--- src/rtl/alu_uart_pkg.sv ---
// Shared constants for the UART-to-ALU glue stage:
// ALU opcodes, FSM state codes and default widths.
package alu_uart_pkg;

  localparam int DEF_SIZEDATA = 8;
  localparam int DEF_SIZEOP   = 6;

  localparam logic [5:0] OP_ADD = 6'b100000;
  localparam logic [5:0] OP_SUB = 6'b100010;
  localparam logic [5:0] OP_AND = 6'b100100;
  localparam logic [5:0] OP_OR  = 6'b100101;
  localparam logic [5:0] OP_XOR = 6'b100110;
  localparam logic [5:0] OP_NOR = 6'b100111;
  localparam logic [5:0] OP_SRA = 6'b000011;
  localparam logic [5:0] OP_SRL = 6'b000010;

  localparam int ST_W = 3;

  localparam logic [ST_W-1:0] ST_IDLE    = 3'd0;
  localparam logic [ST_W-1:0] ST_WAIT_B  = 3'd1;
  localparam logic [ST_W-1:0] ST_WAIT_OP = 3'd2;
  localparam logic [ST_W-1:0] ST_CALC    = 3'd3;
  localparam logic [ST_W-1:0] ST_SEND    = 3'd4;
  localparam logic [ST_W-1:0] ST_WAIT_TX = 3'd5;

  // States in which the inter-byte timeout counter is live
  function automatic logic st_waiting(
    input logic [ST_W-1:0] s
  );
    return (s == ST_WAIT_B) || (s == ST_WAIT_OP);
  endfunction

endpackage

--- src/rtl/rise_detect.sv ---
// One-bit rising-edge detector with a single
// prior-sample register.
module rise_detect (
  input  logic clk_i,
  input  logic rst_ni,
  input  logic d_i,
  output logic rise_o
);

  logic d_q;

  always_ff @(posedge clk_i or negedge rst_ni) begin
    if (!rst_ni) begin
      d_q <= 1'b0;
    end else begin
      d_q <= d_i;
    end
  end

  assign rise_o = d_i & ~d_q;

endmodule

--- src/rtl/alu_uart_interface.sv ---
// Collects A, B and opcode bytes from the UART, runs the ALU
// and hands the result to the UART transmitter.
module alu_uart_interface
  import alu_uart_pkg::*;
#(
  parameter int          SIZEDATA       = DEF_SIZEDATA,
  parameter int          SIZEOP         = DEF_SIZEOP,
  parameter int unsigned TIMEOUT_CYCLES = 65535,
  parameter int          TO_WIDTH       = 16
) (
  input  logic                i_clock,
  input  logic                i_reset,
  input  logic                i_rx_done,
  input  logic [SIZEDATA-1:0] i_rx_data,
  input  logic [SIZEDATA-1:0] i_alu_result,
  input  logic                i_tx_done,
  output logic [SIZEDATA-1:0] o_alu_a,
  output logic [SIZEDATA-1:0] o_alu_b,
  output logic [SIZEOP-1:0]   o_alu_op,
  output logic                o_tx_signal,
  output logic [SIZEDATA-1:0] o_tx_data,
  output logic                o_busy,
  output logic                o_timeout,
  output logic                o_drop
);

  localparam logic [TO_WIDTH-1:0] TO_LAST =
    TO_WIDTH'(TIMEOUT_CYCLES - 1);

  logic rx_ev;
  logic tx_ev;

  rise_detect u_rx_rise (
    .clk_i  (i_clock),
    .rst_ni (i_reset),
    .d_i    (i_rx_done),
    .rise_o (rx_ev)
  );

  rise_detect u_tx_rise (
    .clk_i  (i_clock),
    .rst_ni (i_reset),
    .d_i    (i_tx_done),
    .rise_o (tx_ev)
  );

  logic [ST_W-1:0]     state_q, state_d;
  logic [SIZEDATA-1:0] a_q, a_d;
  logic [SIZEDATA-1:0] b_q, b_d;
  logic [SIZEOP-1:0]   op_q, op_d;
  logic [SIZEDATA-1:0] res_q, res_d;
  logic [TO_WIDTH-1:0] cnt_q, cnt_d;
  logic                to_q, to_d;
  logic                drop_q, drop_d;
  logic                waiting;
  logic                expire;

  assign waiting = st_waiting(state_q);

  // A byte arriving on the last count wins over the timeout
  assign expire = (TIMEOUT_CYCLES != 0) && waiting &&
                  !rx_ev && (cnt_q == TO_LAST);

  always_comb begin
    state_d = state_q;
    a_d     = a_q;
    b_d     = b_q;
    op_d    = op_q;
    res_d   = res_q;
    to_d    = 1'b0;
    drop_d  = 1'b0;
    cnt_d   = '0;

    if (waiting && !rx_ev && !expire) begin
      cnt_d = cnt_q + TO_WIDTH'(1);
    end

    unique case (state_q)
      ST_IDLE: begin
        if (rx_ev) begin
          a_d     = i_rx_data;
          state_d = ST_WAIT_B;
        end
      end
      ST_WAIT_B: begin
        if (rx_ev) begin
          b_d     = i_rx_data;
          state_d = ST_WAIT_OP;
        end else if (expire) begin
          to_d    = 1'b1;
          state_d = ST_IDLE;
        end
      end
      ST_WAIT_OP: begin
        if (rx_ev) begin
          op_d    = i_rx_data[SIZEOP-1:0];
          state_d = ST_CALC;
        end else if (expire) begin
          to_d    = 1'b1;
          state_d = ST_IDLE;
        end
      end
      ST_CALC: begin
        drop_d  = rx_ev;
        res_d   = i_alu_result;
        state_d = ST_SEND;
      end
      ST_SEND: begin
        drop_d  = rx_ev;
        state_d = ST_WAIT_TX;
      end
      ST_WAIT_TX: begin
        drop_d = rx_ev;
        if (tx_ev) begin
          state_d = ST_IDLE;
        end
      end
      default: begin
        state_d = ST_IDLE;
      end
    endcase
  end

  always_ff @(posedge i_clock or negedge i_reset) begin
    if (!i_reset) begin
      state_q <= ST_IDLE;
      a_q     <= '0;
      b_q     <= '0;
      op_q    <= '0;
      res_q   <= '0;
      cnt_q   <= '0;
      to_q    <= 1'b0;
      drop_q  <= 1'b0;
    end else begin
      state_q <= state_d;
      a_q     <= a_d;
      b_q     <= b_d;
      op_q    <= op_d;
      res_q   <= res_d;
      cnt_q   <= cnt_d;
      to_q    <= to_d;
      drop_q  <= drop_d;
    end
  end

  assign o_alu_a     = a_q;
  assign o_alu_b     = b_q;
  assign o_alu_op    = op_q;
  assign o_tx_data   = res_q;
  assign o_tx_signal = (state_q == ST_SEND);
  assign o_busy      = (state_q != ST_IDLE);
  assign o_timeout   = to_q;
  assign o_drop      = drop_q;

endmodule

--- config.mk ---
export PLATFORM = asap7
export DESIGN_NAME = alu_uart_interface
export DESIGN_NICKNAME = d
export VERILOG_FILES = /design/src/rtl/alu_uart_pkg.sv /design/src/rtl/rise_detect.sv /design/src/rtl/alu_uart_interface.sv
export SDC_FILE = /design/constraint.sdc
export NUM_CORES = 1
export LEC_CHECK = 0
export ABC_AREA = 1
export ABC_CLOCK_PERIOD_IN_PS = 395
export BUFFER_PORTS_ARGS = -buffer_cell BUFx2_ASAP7_75t_R
export CAP_MARGIN = 5
export CORE_UTILIZATION = 55
export CORNER = BC
export CTS_CLUSTER_DIAMETER = 5
export DETAILED_ROUTE_END_ITERATION = 8
export PLACE_DENSITY = 0.85
export RECOVER_POWER = 25
export SLEW_MARGIN = 25
export SYNTH_ARGS = -nofsm -noshare
export SYNTH_HDL_FRONTEND = slang
export SYNTH_HIERARCHICAL = 1
export SYNTH_MINIMUM_KEEP_SIZE = 0
export SYNTH_SLANG_ARGS = --single-unit
--- constraint.sdc ---
# times in ps, capacitances in fF
create_clock -name i_clock -period 395 [get_ports i_clock]
set_input_delay 79 -clock i_clock [delete_from_list [all_inputs] [get_ports i_clock]]
set_output_delay 79 -clock i_clock [all_outputs]
set_load 2 [all_outputs]
==> results.cfg <==
[grt]
grt_pass1_vias = 2523
grt_max_degree = 54
grt_usage_pct = 7.61
overflow = 0
grt_first_pass_wirelength_mm = 1.12

[clocking]
cts_setup_buffers = 0
cts-root-buf = BUFx2
clock_latency_ps = 42
cts_buffers = 5
cts.sinks = 53
cts.repair.resized = 0
cts_tree = done
htreeDepth = 2
clockBufferDepth = 2
clk_pin_slew_ps = 34
ctsHoldBuffers = 0

[timing]
min_period_over_period_pct = 68.7
rsz0062_at_grt = false
finalCriticalPeriod_ps = 271
drv_slew = 0
slew-limit-headroom_pct = 44.1
worst_pin_slew_ps = 179
fmax_mhz = 3680
hold_viol = 0
setup_tns_ps = 0
setup_viol = 0
clock_skew_ps = 4.44

[synthesis]
ys_seq_area_share_pct = 48.9
synth_ff_type = DFFASRHQNx1
synthArstFlopShare_pct = 100
synth_most_common_cell = DFFASRHQNx1
avgSynthCellArea_um2 = 0.143
synth_top_area_cell = DFFASRHQNx1
synth_top_area_share_pct = 48.9
yosysWarnings = 34
synth.distinct_cells = 25
syn-instance-count = 288
synth_area_um2 = 41.1
synthTopCellsByArea = DFFASRHQNx1 (49%), AO21x1 (7.9%), NOR2x1 (7.7%), INVx1 (5.3%), AND3x1 (4.9%)
ys_ff_latch = 53
yosys-top-cells-count = DFFASRHQNx1 (53), INVx1 (50), AO21x1 (37)

[place]
dpl.cell_count = 445
port_buffers = 53
place_hpwl_um = 505
gp_congestion = 0.516

[power_and_ir_drop]
power_density_nw_per_um2 = 15000
ir_drop_uv = 3620
p_leak_nw = 20.2

[hold_path]
min_path_cells = 1
hold_path_class = input port to flop

[detailed_routing]
dr_total_vias = 2642
wl_um = 664
route.detailed.drc = 0
first_iter_violations = 97
drtPass1Iterations = 4
wl_per_cell_um = 1.47
vias_per_cell = 5.85
drtAntennaViolNets = 0

[layout]
area_delta_synth_final_pct = 18.8
fin_cells = 452
post-route-util_pct = 67.9
layout-drive-gt1-share_pct = 22.8
n_antenna_cell = 0
final_nets = 410

[setup_path]
worst_path_largest_cell_delay_ps = 63
path_cells = NAND2x1 -> NOR2x2 -> INVx1 -> BUFx2
worstPathRequired_ps = 316
crit_path_top_delay_cell = DFFASRHQNx1
cp-end-kind = output pin
crit_type = flop to output pin
path_max_fanout = 10
cp.arrival_ps = 192
cp-start-kind = flop
worstRegToRegCells = 5

[status]
status = finished, final reports clean

[die]
die_y_um = 10.6
fp-row-count = 31
io_pins = 54
die_x_um = 10.6
die_area_um2 = 113
coreArea_um2 = 71.9
initial_core_util_pct = 57.1

[job]
maxCapViolations = 0
## path summary, 6_finish.rpt
path                                  start             to  slack [ps]
worst max-delay path             state_q[1]         o_busy         124
worst min-delay path              i_rx_done  u_rx_rise/d_q          33
worst max register to register   state_q[1]      cnt_q[14]         180
worst min register to register  o_alu_op[2]    o_alu_op[2]          48
max in group asynchronous           i_reset       cnt_q[5]         291
min in group asynchronous           i_reset     o_alu_a[5]          64
## power by group
part | switching (mW) | internal [mW] | total, mW
Clock | 0.0622 | 0.0361 | 0.0983
Combinational | 0.204 | 0.138 | 0.342
Sequential | 0.0374 | 0.254 | 0.291
Total | 0.303 | 0.428 | 0.731
## per-stage QoR
stage / worst slack, ps / hold WS (ps) / area [um^2] / power [mW]
floorplan: 190 / 51.1 / 43.2 / 0.551
global placement: 154 / 47.5 / 48.1 / 0.635
detailed placement: 150 / 47.6 / 48.1 / 0.640
CTS: 123 / 32.1 / 48.8 / 0.735
global route: 114 / 28.9 / 48.8 / 0.760
finish: 124 / 32.8 / 48.8 / 0.731
## cell families (layout without fill, tap and decap cells)
logic type,Yosys count,count (layout),share of synthesized area [%]
buffers and inverters,63,115,8.10
xor gates and xnor gates,3,3,1.17
AOI/OAI and AO/OA,54,54,12.7
DFF,53,53,48.9
and+or+nand+nor,112,112,28.7
other,3,53,0.320
## per-layer routing
layer  wire length, um  vias up  GRT usage (%)
M7                   0        -              0
M6                   0        0              0
M5                  29        0           2.55
M4                  64       34           2.38
M3                 331      144           15.6
M2                 237     1421           16.7
M1                   -     1043              -
## cell type report
class | count | area [um^2]
clock buffer | 6 | 0.598
clock inverter | 1 | 0.0729
fill | 372 | 23.1
inverter | 55 | 2.52
multi-input combinational | 169 | 17.5
sequential | 53 | 20.1
tap | 62 | 1.81
tie | 53 | 2.32
timing repair buffer | 53 | 3.86
## sequential cells by signal, summed over array words and instances, names as in the netlist, 3 cells and up
| name | cells |
|---|---|
| cnt_q | 16 |
| o_alu_a | 8 |
| o_alu_b | 8 |
| o_alu_op | 6 |
| o_tx_data | 8 |
| state_q | 3 |
## cell usage in the layout, fill, tap and decap left out, types with 2 or more instances in the layout
| cell type | Yosys | layout |
|---|---|---|
| AND2x2 | 5 | 5 |
| NOR2x1 | 36 | 36 |
| INVx2 | 4 | 4 |
| NAND3x1 | 11 | 11 |
| AO21x1 | 37 | 37 |
| AND2x4 | 2 | 2 |
| DFFASRHQNx1 | 53 | 53 |
| OAI21x1 | 5 | 5 |
| NAND2x2 | 3 | 3 |
| NOR2x2 | 9 | 9 |
| INVx1 | 50 | 50 |
| XOR2x2 | 2 | 2 |
| AND3x1 | 23 | 23 |
| BUFx2 | 5 | 58 |
| NAND2x1 | 16 | 16 |
| NOR3x1 | 5 | 5 |
| AOI21x1 | 10 | 10 |
| TIEHIx1 | 3 | 53 |
## worst max-delay path, delay by kind of cell (launching register included)
kind	cells	cell delay [ps]
buffers and inverters	2	26
and+or+nand+nor	2	60
DFF	1	63
(Power assumes the default switching activity.)
